`src/rtl/vend_pkg.sv`:
```
// Shared types and constants for the vending front end: coin denominations,
// their cent values and the credit accumulator states.
package vend_pkg;

   typedef enum logic [1:0] {
      COIN_5   = 2'd0,
      COIN_10  = 2'd1,
      COIN_25  = 2'd2,
      COIN_100 = 2'd3
   } coin_type_t;

   localparam int COIN_5_VAL   = 5;
   localparam int COIN_10_VAL  = 10;
   localparam int COIN_25_VAL  = 25;
   localparam int COIN_100_VAL = 100;

   typedef enum logic [1:0] {
      IDLE   = 2'd0,
      ACCUM  = 2'd1,
      HOLD   = 2'd2,
      REFUND = 2'd3
   } acc_state_t;

   localparam int MAX_CREDIT_DEF = 200;

endpackage

```
`src/rtl/coin_value_decode.sv`:
```
// Combinational coin denomination to cent value decoder.
module coin_value_decode
   import vend_pkg::*;
#(
   parameter int CW = 8
) (
   input  logic [1:0]    coin_type_i,
   output logic [CW-1:0] value_o
);

   coin_type_t ct;

   always_comb begin
      ct      = coin_type_t'(coin_type_i);
      value_o = '0;
      case (ct)
         COIN_5:   value_o = CW'(COIN_5_VAL);
         COIN_10:  value_o = CW'(COIN_10_VAL);
         COIN_25:  value_o = CW'(COIN_25_VAL);
         COIN_100: value_o = CW'(COIN_100_VAL);
         default:  value_o = '0;
      endcase
   end

endmodule

```
`src/rtl/coin_credit_acc.sv`:
```
// Coin credit accumulator: validates coins against a credit ceiling, signals
// when the drink price is covered and presents change/refund until acknowledged.
module coin_credit_acc
   import vend_pkg::*;
#(
   parameter int CW         = 8,
   parameter int MAX_CREDIT = MAX_CREDIT_DEF
) (
   input  logic          clk,
   input  logic          resetn,
   input  logic          coin_valid,
   input  logic [1:0]    coin_type,
   input  logic [CW-1:0] price,
   input  logic          cancel,
   input  logic          vend_done,
   input  logic          refund_ack,
   output logic          coin,
   output logic          coin_reject,
   output logic [CW-1:0] credit,
   output logic          refund_valid,
   output logic [CW-1:0] refund_amt
);

   localparam logic [CW:0] MAX_SUM = (CW+1)'(MAX_CREDIT);

   acc_state_t    state_q;
   logic [CW-1:0] credit_q;
   logic [CW-1:0] price_q;
   logic          coin_q;
   logic          coin_reject_q;
   logic          refund_valid_q;
   logic [CW-1:0] refund_amt_q;

   logic [CW-1:0] coin_val_d;
   logic [CW:0]   sum_d;
   logic [CW-1:0] remainder_d;

   coin_value_decode #(.CW(CW)) u_decode (
      .coin_type_i (coin_type),
      .value_o     (coin_val_d)
   );

   // Sum carries one extra bit so an oversized coin can never wrap the credit.
   assign sum_d       = {1'b0, credit_q} + {1'b0, coin_val_d};
   assign remainder_d = credit_q - price_q;

   always_ff @(posedge clk) begin
      if (!resetn) begin
         state_q        <= IDLE;
         credit_q       <= '0;
         price_q        <= '0;
         coin_q         <= 1'b0;
         coin_reject_q  <= 1'b0;
         refund_valid_q <= 1'b0;
         refund_amt_q   <= '0;
      end else begin
         coin_q        <= 1'b0;
         coin_reject_q <= 1'b0;
         case (state_q)
            IDLE, ACCUM: begin
               if (cancel) begin
                  coin_reject_q <= coin_valid;
                  if (state_q == ACCUM) begin
                     state_q        <= REFUND;
                     refund_valid_q <= 1'b1;
                     refund_amt_q   <= credit_q;
                  end
               end else if (coin_valid) begin
                  if (sum_d <= MAX_SUM) begin
                     credit_q <= sum_d[CW-1:0];
                     if (sum_d >= {1'b0, price}) begin
                        state_q <= HOLD;
                        price_q <= price;
                        coin_q  <= 1'b1;
                     end else begin
                        state_q <= ACCUM;
                     end
                  end else begin
                     coin_reject_q <= 1'b1;
                  end
               end else if (state_q == ACCUM && credit_q >= price) begin
                  // Price was lowered beneath the credit already held.
                  state_q <= HOLD;
                  price_q <= price;
                  coin_q  <= 1'b1;
               end
            end
            HOLD: begin
               coin_reject_q <= coin_valid;
               if (vend_done) begin
                  if (remainder_d != '0) begin
                     state_q        <= REFUND;
                     credit_q       <= remainder_d;
                     refund_valid_q <= 1'b1;
                     refund_amt_q   <= remainder_d;
                  end else begin
                     state_q  <= IDLE;
                     credit_q <= '0;
                  end
               end else if (cancel) begin
                  state_q        <= REFUND;
                  refund_valid_q <= 1'b1;
                  refund_amt_q   <= credit_q;
               end
            end
            REFUND: begin
               coin_reject_q <= coin_valid;
               if (refund_ack) begin
                  state_q        <= IDLE;
                  credit_q       <= '0;
                  refund_valid_q <= 1'b0;
                  refund_amt_q   <= '0;
               end
            end
            default: state_q <= IDLE;
         endcase
      end
   end

   assign coin         = coin_q;
   assign coin_reject  = coin_reject_q;
   assign credit       = credit_q;
   assign refund_valid = refund_valid_q;
   assign refund_amt   = refund_amt_q;

endmodule

```
`config.mk`:
```
export PLATFORM = ihp-sg13g2
export DESIGN_NAME = coin_credit_acc
export DESIGN_NICKNAME = d
export VERILOG_FILES = /design/src/rtl/vend_pkg.sv /design/src/rtl/coin_value_decode.sv /design/src/rtl/coin_credit_acc.sv
export SDC_FILE = /design/constraint.sdc
export NUM_CORES = 1
export LEC_CHECK = 0
export ABC_CLOCK_PERIOD_IN_PS = 2500
export BUFFER_PORTS_ARGS = -buffer_cell sg13g2_buf_4
export CAP_MARGIN = 20
export CORE_MARGIN = 20
export CORE_UTILIZATION = 45
export CTS_BUF_LIST = sg13g2_buf_8 sg13g2_buf_16
export CTS_CLUSTER_DIAMETER = 150
export DETAILED_ROUTE_END_ITERATION = 8
export PLACE_DENSITY = 0.7
export SYNTH_ARGS = -nofsm -noshare
export SYNTH_HDL_FRONTEND = slang
export SYNTH_SLANG_ARGS = --single-unit
```
`constraint.sdc`:
```
create_clock -name clk -period 2.5 [get_ports clk]
set_clock_uncertainty 0.1 [all_clocks]
set_input_delay 0.5 -clock clk [delete_from_list [all_inputs] [get_ports clk]]
set_output_delay 0.5 -clock clk [all_outputs]
set_load 0.05 [all_outputs]
```
==> results.sh, run 1 <==
export IMPL_ys_types=33
export IMPL_drv_fanout=0
export IMPL_fmax_ghz=0.405
export IMPL_drive_above_1_share_pct=10.9
export IMPL_p_leak_nw=347
export IMPL_synth_cells=462
export IMPL_start_util_pct=47.6
export IMPL_hold_class="register to register"
export IMPL_cts_tree="built"
export IMPL_tightest_slew_ns=0.406
export IMPL_cp_arrival_ns=2.42
export IMPL_drtIter0Drc=248
export IMPL_critical_path_cell_chain="buf_4 > xor2_1 > buf_1 > nand2b_1 > a221oi_1 > a221oi_1 > nand3_1 > and2_1 > a221oi_1 > o21ai_1 > nor4_2 > buf_2 > buf_2 > nand2b_1 > a21oi_1"
export IMPL_yosys_warnings=1
export IMPL_vias=3525
export IMPL_grt_pass1_wl_um=21200
export IMPL_startpoint_type="primary input"
export IMPL_fin_crit_sh_pct=98.8
export IMPL_die_h_um=151
export IMPL_viasPerCell=6.21
export IMPL_taps=0
export IMPL_vdd_drop_max_mv=4.44
export IMPL_core_um2=11700
export IMPL_period_needed_ns=2.47
export IMPL_dr_pass1_iters=4
export IMPL_cts_htree_levels=3
export IMPL_clock_sinks=29
export IMPL_syn_area_per_cell_um2=12.1
export IMPL_place_area_um2=6330
export IMPL_fill_cells=698
export IMPL_grt_ovfl_total=0
export IMPL_grt_pass1_vias=3432
export IMPL_crit_top_cell="a221oi_1"
export IMPL_slew_headroom_pct=83.8
export IMPL_slowest_delay_ns=0.24
export IMPL_dieArea_um2=22900
export IMPL_status="complete, no violations"
export IMPL_area_growth_pct=19.3
export IMPL_crit_family="compound AO/OA/AOI/OAI gates"
export IMPL_cts_hold_buf=0
export IMPL_fin_area_um2=6660
export IMPL_antennaDiodeCount=0
export IMPL_netlist_area_um2=5580
export IMPL_fin_hold_ws_ns=0.217
export IMPL_clk_transition_reported_paths_ns=0.02
export IMPL_path_buf_inv=4
export IMPL_slowest_stage="a221oi_1"
export IMPL_crit_required_ns=2.45
export IMPL_cp_max_fo=8
export IMPL_dpl_hpwl_um=10400
export IMPL_wl_metal2_um=6630
export IMPL_ant_nets=0
export IMPL_wl_metal4_um=711
export IMPL_powerDensity_nw_per_um2=364
export IMPL_wl_metal3_um=5720
export IMPL_end_kind="register"
export IMPL_nNetsFinal=583
export IMPL_gp_congestion=0.491
export IMPL_seq_area_frac_synth_pct=25.4
export IMPL_drv_cap=0
export IMPL_drc=0
export IMPL_cts_max_path_buffers=2
export IMPL_finalPower_mw=2.42
export IMPL_wl_um=13100
export IMPL_grt_start_max_net_pins=9
export IMPL_ctsRootBufferMaster="buf_8"
export IMPL_rows=28
export IMPL_track_usage_pct=7.84
export IMPL_synth_main_ff_cell="dfrbpq_1"
export IMPL_criticalPathCategory="primary input to register"
export IMPL_wl_per_cell_um=23.0
export IMPL_io_pins=35
export IMPL_cts_buffers=9
export IMPL_io_buffers=34
export IMPL_setup_violations=0
export IMPL_hold_viol_final=0
export IMPL_antenna_found_initial=0
export IMPL_die_w_um=151
export IMPL_maxSlewViolCount=0
export IMPL_synth_seq_cells=29
export IMPL_clock_latency_ns=0.17
-- path summary, 6_finish.rpt --
kind	cells past startpoint	endpoint	slack, ns	from
min	2	refund_valid$_SDFFE_PN0P_	0.22	refund_valid$_SDFFE_PN0P_
max reg2reg	14	price_q[1]$_SDFFE_PN0P_	0.15	credit[0]$_SDFFE_PN0P_
min reg2reg	2	refund_valid$_SDFFE_PN0P_	0.22	refund_valid$_SDFFE_PN0P_
max	15	price_q[1]$_SDFFE_PN0P_	0.03	coin_type[1]
-- cells in the mapped netlist (all sizes together), types with 5 or more instances --
cell	n	area, um2
a21o	15	191
nor3	12	109
inv	26	143
nand2b	25	227
nand3	26	236
and2	20	181
a22oi	15	163
a21oi	53	481
dfrbpq	29	1420
nand2	40	294
and3	10	127
nor2	40	290
o21ai	42	381
nand3b	5	63.5
nor2b	12	109
nor4	9	120
buf	36	403
a221oi	15	218
or2	5	45.4
xnor2	10	145
-- metal layers --
layer | track usage (%) | vias up | part of all wire (%)
Metal1 | - | 1829 | -
Metal2 | 19.5 | 1566 | 51
Metal3 | 12.4 | 130 | 44
Metal4 | 0.434 | 0 | 5.4
Metal5 | 0 | - | 0
-- kinds of logic after synthesis --
logic type             count (synthesis)  synth area share (%)
multiplexers                           4                  1.30
AND/OR/NAND/NOR                      213                  34.3
XOR/XNOR                              13                  3.38
flip-flops                            29                  25.4
buffers and inverters                 62                  9.78
AO/OA/AOI/OAI                        140                  25.7
other                                  1                 0.130
-- per-stage QoR --
stage               util, %  setup TNS, ns  setup slack (ns)  instances
CTS                    55.9              0            0.0259        559
detailed placement     53.9          -1.11            -0.149        547
global placement       53.9         -0.625           -0.0943        547
finish                 56.8              0            0.0291        568
floorplan                 -              0             0.154        490
global route           56.8         -0.251           -0.0413        568
-- power by group --
part           switching (mW)  total (mW)  internal (mW)
Sequential             0.0633       0.819          0.756
Combinational           0.713        1.19          0.478
Clock                   0.147       0.414          0.267
-- worst min-delay path: stages (launching register included) --
cell,delay [ns]
dfrbpq_1,0.18
inv_1,0.03
a221oi_1,0.07
-- registers in the layout, summed over array words and instances (netlist names) --
signal        flops
refund_valid      1
coin              1
state_q           2
credit            8
price_q           8
coin_reject       1
refund_amt        8
-- area by class of cell --
| cell class | instances | area, um2 | share of cell area (%) |
|---|---|---|---|
| clock inverter | 3 | 16.3 | 0.245 |
| inverter | 26 | 143 | 2.15 |
| timing repair buffer | 102 | 1030 | 15.5 |
| sequential | 29 | 1420 | 21.3 |
| multi-input combinational | 370 | 3620 | 54.4 |
| tie | 29 | 210 | 3.16 |
| clock buffer | 9 | 212 | 3.19 |
-- cell usage in the layout (no fill, tap or decap), drive strengths merged --
cell type / n
nand3: 26
nor2: 40
nor2b: 12
xnor2: 10
dfrbpq: 29
a22oi: 15
xor2: 3
nand3b: 5
inv: 29
or2: 5
or3: 2
or4: 3
o21ai: 42
and3: 10
a21oi: 53
nor4: 9
nor3: 12
buf: 111
nand2: 40
tiehi: 29
a221oi: 15
and2: 20
nand4: 4
nand2b: 25
mux2: 4
a21o: 15
-- repair_timing --
item                       4_1_cts  5_1_grt
setup buffers                    0       10
gates resized for setup          0       11
setup endpoints to repair        0       22
Note: power is estimated with default switching activity, not from simulation.
==> run 2, diff against run 1 <==
--- a/config.mk
+++ b/config.mk
@@ -8,12 +8,14 @@
 export ABC_CLOCK_PERIOD_IN_PS = 2500
 export BUFFER_PORTS_ARGS = -buffer_cell sg13g2_buf_4
 export CAP_MARGIN = 20
+export CELL_PAD_IN_SITES_DETAIL_PLACEMENT = 0
+export CELL_PAD_IN_SITES_GLOBAL_PLACEMENT = 2
 export CORE_MARGIN = 20
-export CORE_UTILIZATION = 45
+export CORE_UTILIZATION = 37
 export CTS_BUF_LIST = sg13g2_buf_8 sg13g2_buf_16
 export CTS_CLUSTER_DIAMETER = 150
 export DETAILED_ROUTE_END_ITERATION = 8
-export PLACE_DENSITY = 0.7
+export PLACE_DENSITY = 0.89
 export SYNTH_ARGS = -nofsm -noshare
 export SYNTH_HDL_FRONTEND = slang
 export SYNTH_SLANG_ARGS = --single-unit
==> run 2 against run 1 <==
Final cell count rose by 1.1%. Total power up 2.1%. Via count rose by 1.0%. Worst hold slack worse by 0.0060 ns. Wire length grew 8.4%. Critical path depth down 1. Clock-buffer cell count did not move. Critical endpoint unchanged. Largest cell class unchanged. Largest power group unchanged.
==> results.sh, run 2 (synthesis gave the netlist of run 1 again) <==
export IMPL_gp_congestion=0.494
export IMPL_wl_um=14200
export IMPL_critical_path_cell_chain="buf_16 > buf_2 > nand2b_1 > nor2_2 > a221oi_1 > a221oi_1 > nand3_1 > and2_2 > a221oi_1 > o21ai_1 > nor4_2 > buf_2 > nand2b_1 > a21oi_2"
export IMPL_antenna_found_initial=0
export IMPL_setup_slack_ns=0.112
export IMPL_antennaDiodeCount=0
export IMPL_wl_per_cell_um=24.7
export IMPL_fmax_ghz=0.419
export IMPL_viasPerCell=6.21
export IMPL_io_pins=35
export IMPL_criticalPathCategory="primary input to register"
export IMPL_maxSlewViolCount=0
export IMPL_cts_hold_buf=0
export IMPL_endpoint="price_q[1]$_SDFFE_PN0P_"
export IMPL_clock_latency_ns=0.17
export IMPL_dr_pass1_iters=4
export IMPL_ff2ff_setup_slack_ns=0.19
export IMPL_slowest_stage="nor4_2"
export IMPL_path_buf_inv=3
export IMPL_dpl_hpwl_um=11400
export IMPL_ctsRootBufferMaster="buf_8"
export IMPL_clock_sinks=29
export IMPL_critical_path_startpoint="coin_type[1]"
export IMPL_io_buffers=34
export IMPL_drtIter0Drc=183
export IMPL_cts_htree_levels=3
export IMPL_die_h_um=163
export IMPL_grt_ovfl_total=0
export IMPL_status="complete, no violations"
export IMPL_dieArea_um2=26500
export IMPL_track_usage_pct=7.44
export IMPL_slowest_delay_ns=0.26
export IMPL_cp_max_fo=8
export IMPL_worst_path_stages=14
export IMPL_setup_violations=0
export IMPL_drv_fanout=0
export IMPL_cts_tree="built"
export IMPL_r2r_start="credit[3]$_SDFFE_PN0P_"
export IMPL_fin_hold_ws_ns=0.211
export IMPL_clk_transition_reported_paths_ns=0.03
export IMPL_hold_class="register to register"
export IMPL_startpoint_type="primary input"
export IMPL_drv_cap=0
export IMPL_die_w_um=163
export IMPL_powerDensity_nw_per_um2=366
export IMPL_grt_use_metal2_pct=18.2
export IMPL_cts_buffers=9
export IMPL_vdd_drop_max_mv=4.30
export IMPL_drc=0
export IMPL_final_cell_mix="buf_1 (62), a21oi_1 (50), o21ai_1 (42)"
export IMPL_tightest_slew_ns=0.451
export IMPL_drive_above_1_share_pct=12.2
export IMPL_grt_pass1_vias=3579
export IMPL_ant_nets=0
export IMPL_area_growth_pct=21.2
export IMPL_taps=0
export IMPL_start_util_pct=38.9
export IMPL_grt_start_max_net_pins=9
export IMPL_slew_headroom_pct=82.0
export IMPL_p_leak_nw=503
export IMPL_metal3_usage_pct=12.2
export IMPL_vias=3562
export IMPL_r2r_cells=14
export IMPL_hold_viol_final=0
export IMPL_cts_max_path_buffers=2
export IMPL_end_kind="register"
export IMPL_period_needed_ns=2.39
export IMPL_nNetsFinal=589
export IMPL_fin_crit_sh_pct=95.5
export IMPL_cp_arrival_ns=2.33
export IMPL_layout_commonest_cell="buf_1"
export IMPL_rsz0062_at_grt="true"
export IMPL_place_ws_ns=-0.126
export IMPL_crit_top_cell="a221oi_1"
export IMPL_grt_busiest_layer="Metal2"
export IMPL_rows=31
export IMPL_grt_pass1_wl_um=22700
export IMPL_crit_family="simple AND/OR/NAND/NOR gates"
export IMPL_core_um2=14300
export IMPL_crit_required_ns=2.44
export IMPL_gr_usage_metal4_pct=0.155
export IMPL_reg2reg_to="credit[0]$_SDFFE_PN0P_"
## run 2: where the power goes
group	internal [mW]	switching, mW
logic	0.488	0.737
clock network	0.268	0.163
registers	0.756	0.0617
## run 2: layout make-up
class,instances,area [um2]
clock buffers,9,212
clock inverters,3,16.3
fillers,907,7580
inverters,26,143
multi-input cells,370,3650
flip-flops and latches,29,1420
tie cells,29,210
repair buffers,108,1110
## run 2: per-stage QoR
stage | area [um2] | power [mW] | setup TNS (ns) | instances | utilization [%]
after floorplan | 5790 | 1.65 | 0 | 490 | -
after global placement | 6360 | 1.99 | 0 | 552 | 44.3
after detailed placement | 6360 | 2.00 | -0.543 | 552 | 44.3
after CTS | 6590 | 2.44 | 0 | 564 | 45.9
after global routing | 6770 | 2.63 | -0.314 | 574 | 47.2
final | 6770 | 2.47 | 0 | 574 | 47.2
## run 2: repair_timing
action / in CTS / in global routing
endpoints found under the setup margin: 0 / 21
resized for setup: 0 / 19
endpoints found under the hold margin: 0 / 0
setup buffers: 0 / 11
## run 2: worst reg2reg max path, stage by stage, from the launching register on
cell and delay (ns):
dfrbpq_1 0.26, buf_2 0.17, inv_1 0.11, nor4_1 0.18
a221oi_1 0.09, xnor2_1 0.14, nand3b_1 0.18, buf_1 0.11
and3_1 0.11, or4_1 0.21, and3_1 0.14, buf_1 0.11
o21ai_1 0.10, a22oi_1 0.08, a21oi_1 0.10
## run 2: worst min path at each step
stage	from	end	slack [ns]	cells past startpoint
floorplan	price_q[2]$_SDFFE_PN0P_	price_q[2]$_SDFFE_PN0P_	0.19	2
global placement	refund_amt[1]$_SDFFE_PN0P_	refund_amt[1]$_SDFFE_PN0P_	0.20	2
detailed placement	refund_valid$_SDFFE_PN0P_	refund_valid$_SDFFE_PN0P_	0.20	2
CTS	refund_amt[2]$_SDFFE_PN0P_	refund_amt[2]$_SDFFE_PN0P_	0.22	2
global route	refund_amt[2]$_SDFFE_PN0P_	refund_amt[2]$_SDFFE_PN0P_	0.23	2
finish	refund_valid$_SDFFE_PN0P_	refund_valid$_SDFFE_PN0P_	0.21	2
## run 2: per-layer routing
layer,part of all wire (%),routed length (um),up-vias
Metal1,-,-,1836
Metal2,51,7180,1612
Metal5,0,0,-
Metal3,45,6390,114
Metal4,4.1,585,0
==> run 3, diff against run 2 <==
--- a/config.mk
+++ b/config.mk
@@ -6,16 +6,16 @@
 export NUM_CORES = 1
 export LEC_CHECK = 0
 export ABC_CLOCK_PERIOD_IN_PS = 2500
-export BUFFER_PORTS_ARGS = -buffer_cell sg13g2_buf_4
 export CAP_MARGIN = 20
 export CELL_PAD_IN_SITES_DETAIL_PLACEMENT = 0
 export CELL_PAD_IN_SITES_GLOBAL_PLACEMENT = 2
 export CORE_MARGIN = 20
-export CORE_UTILIZATION = 37
+export CORE_UTILIZATION = 40
 export CTS_BUF_LIST = sg13g2_buf_8 sg13g2_buf_16
 export CTS_CLUSTER_DIAMETER = 150
 export DETAILED_ROUTE_END_ITERATION = 8
-export PLACE_DENSITY = 0.89
+export DONT_BUFFER_PORTS = 1
+export PLACE_DENSITY = 0.9
 export SYNTH_ARGS = -nofsm -noshare
 export SYNTH_HDL_FRONTEND = slang
 export SYNTH_SLANG_ARGS = --single-unit
==> run 3 against run 2 <==
Flip-flop and latch count stayed put. Combinational power decreased by 20%. Wire length decreased by 4.3%. Critical path type unchanged.
==> results.sh, run 3 (synthesis gave the netlist of run 1 again) <==
export IMPL_multi_input_area_um2=3610
export IMPL_clock_sinks=29
export IMPL_cp_arrival_ns=2.31
export IMPL_drtIter0Drc=204
export IMPL_drv_fanout=0
export IMPL_grt_start_max_net_pins=19
export IMPL_tightest_slew_ns=0.376
export IMPL_layout_commonest_cell="a21oi_1"
export IMPL_period_needed_ns=2.37
export IMPL_drv_cap=0
export IMPL_p_sw_mw=0.892
export IMPL_io_pins=35
export IMPL_r2r_cells=15
export IMPL_grt_ovfl_total=0
export IMPL_rsz0062_at_grt="false"
export IMPL_finalPower_mw=2.30
export IMPL_wl_um=13500
export IMPL_path_buf_inv=3
export IMPL_clk_transition_reported_paths_ns=0.02
export IMPL_final_setup_tns_ns=0
export IMPL_cts_hold_buf=0
export IMPL_rows=30
export IMPL_cts_tree="built"
export IMPL_setup_violations=0
export IMPL_end_kind="register"
export IMPL_crit_family="compound AO/OA/AOI/OAI gates"
export IMPL_clock_latency_ns=0.17
export IMPL_hold_viol_final=0
export IMPL_criticalPathCategory="primary input to register"
export IMPL_power_share_switching_pct=38.8
export IMPL_pwr_share_clk_pct=18.3
export IMPL_reg2reg_to="price_q[0]$_SDFFE_PN0P_"
export IMPL_viasPerCell=6.59
export IMPL_fill_cells=879
export IMPL_vias=3421
export IMPL_pwr_share_seq_pct=38.7
export IMPL_hold_class="register to register"
export IMPL_slowest_delay_ns=0.22
export IMPL_critical_path_startpoint="coin_type[0]"
export IMPL_vdd_drop_max_mv=2.98
export IMPL_endpoint="price_q[0]$_SDFFE_PN0P_"
export IMPL_ctsRootBufferMaster="buf_8"
export IMPL_fin_crit_sh_pct=94.6
export IMPL_regArea_um2=1420
export IMPL_die_h_um=158
export IMPL_wl_per_cell_um=26.1
export IMPL_ff2ff_setup_slack_ns=0.18
export IMPL_antenna_found_initial=0
export IMPL_ant_nets=0
export IMPL_grt_pass1_wl_um=20700
export IMPL_fin_hold_ws_ns=0.220
export IMPL_cts_htree_levels=3
export IMPL_gp_congestion=0.491
export IMPL_critical_path_cell_chain="xor2_1 > buf_1 > o21ai_1 > o21ai_1 > xnor2_1 > a221oi_1 > nor4_2 > a21o_1 > a22oi_1 > nor4_2 > buf_8 > buf_1 > nand2b_1 > a21oi_1"
export IMPL_final_cell_mix="a21oi_1 (53), buf_1 (47), o21ai_1 (42)"
export IMPL_cts_buffers=9
export IMPL_crit_required_ns=2.44
export IMPL_taps=0
export IMPL_nNetsFinal=534
export IMPL_p_leak_nw=469
export IMPL_cp_max_fo=18
export IMPL_slew_headroom_pct=85.0
export IMPL_start_util_pct=41.9
export IMPL_drive_above_1_share_pct=4.05
export IMPL_slowest_stage="xnor2_1"
export IMPL_powerDensity_nw_per_um2=381
export IMPL_die_w_um=158
export IMPL_power_frac_comb_pct=43.0
export IMPL_fmax_ghz=0.423
export IMPL_area_growth_pct=7.93
export IMPL_core_um2=13300
export IMPL_dr_pass1_iters=4
export IMPL_status="complete, no violations"
export IMPL_drc=0
export IMPL_grt_pass1_vias=3233
export IMPL_cts_max_path_buffers=2
export IMPL_intPower_mw=1.40
export IMPL_track_usage_pct=7.42
export IMPL_dpl_hpwl_um=10600
export IMPL_dieArea_um2=25000
export IMPL_io_buffers=0
export IMPL_maxSlewViolCount=0
export IMPL_r2r_start="credit[1]$_SDFFE_PN0P_"
export IMPL_startpoint_type="primary input"
export IMPL_worst_path_stages=14
export IMPL_antennaDiodeCount=0
run 3: final cells by class:
class                   instances  area share (%)
clock buffers                   9            3.52
clock inverters                 3           0.271
inverters                      26            2.38
flip-flops and latches         29            23.6
multi-input cells             370            59.9
tie cells                      29            3.49
repair buffers                 53            6.81
run 3: worst min path at each step:
| stage | from | slack (ns) | depth (start not counted) | to |
|---|---|---|---|---|
| floorplan | price_q[2]$_SDFFE_PN0P_ | 0.19 | 2 | price_q[2]$_SDFFE_PN0P_ |
| global placement | price_q[2]$_SDFFE_PN0P_ | 0.21 | 2 | price_q[2]$_SDFFE_PN0P_ |
| detailed placement | price_q[2]$_SDFFE_PN0P_ | 0.22 | 2 | price_q[2]$_SDFFE_PN0P_ |
| CTS | price_q[2]$_SDFFE_PN0P_ | 0.23 | 2 | price_q[2]$_SDFFE_PN0P_ |
| global route | price_q[2]$_SDFFE_PN0P_ | 0.25 | 2 | price_q[2]$_SDFFE_PN0P_ |
| finish | price_q[2]$_SDFFE_PN0P_ | 0.22 | 2 | price_q[2]$_SDFFE_PN0P_ |
run 3: power groups by stage:
stage	Combinational, mW	Clock [mW]	Sequential (mW)
2_1_floorplan	0.751	0	0.900
3_3_place_gp	0.953	0	0.894
3_5_place_dp	0.963	0	0.895
4_1_cts	0.969	0.432	0.890
5_1_grt	1.09	0.452	0.900
6_report	0.988	0.421	0.888
run 3: per-stage QoR:
| stage | utilization (%) | setup WS, ns | instance area, um2 | instances |
|---|---|---|---|---|
| after floorplan | - | 0.154 | 5790 | 490 |
| after global placement | 43.1 | 0.0669 | 5740 | 501 |
| after detailed placement | 43.1 | 0.0185 | 5740 | 501 |
| after CTS | 44.8 | 0.124 | 5970 | 513 |
| after global routing | 45.2 | 0.0121 | 6030 | 519 |
| final | 45.2 | 0.135 | 6030 | 519 |
run 3: worst register-to-register path, delay by kind of cell (launching register included):
family          cells  stage delay (ns)
simple gates        6             0.76
compound gates      5             0.60
buf+inv             4             0.51
flops               1             0.23
run 3: metal layers:
layer   track usage [%]  vias to the layer above  share of wire, %  wire length, um
Metal1                -                     1725                 -                -
Metal2             18.4                     1590                49             6690
Metal3             12.0                      104                45             6160
Metal4                0                        2               5.0              671
Metal5                0                        -              0.21               29
run 3: repair_timing:
item,4_1_cts,5_1_grt
setup buffers,0,6
hold endpoints to repair,0,0
resized for setup,0,5
endpoints found under the setup margin,0,14
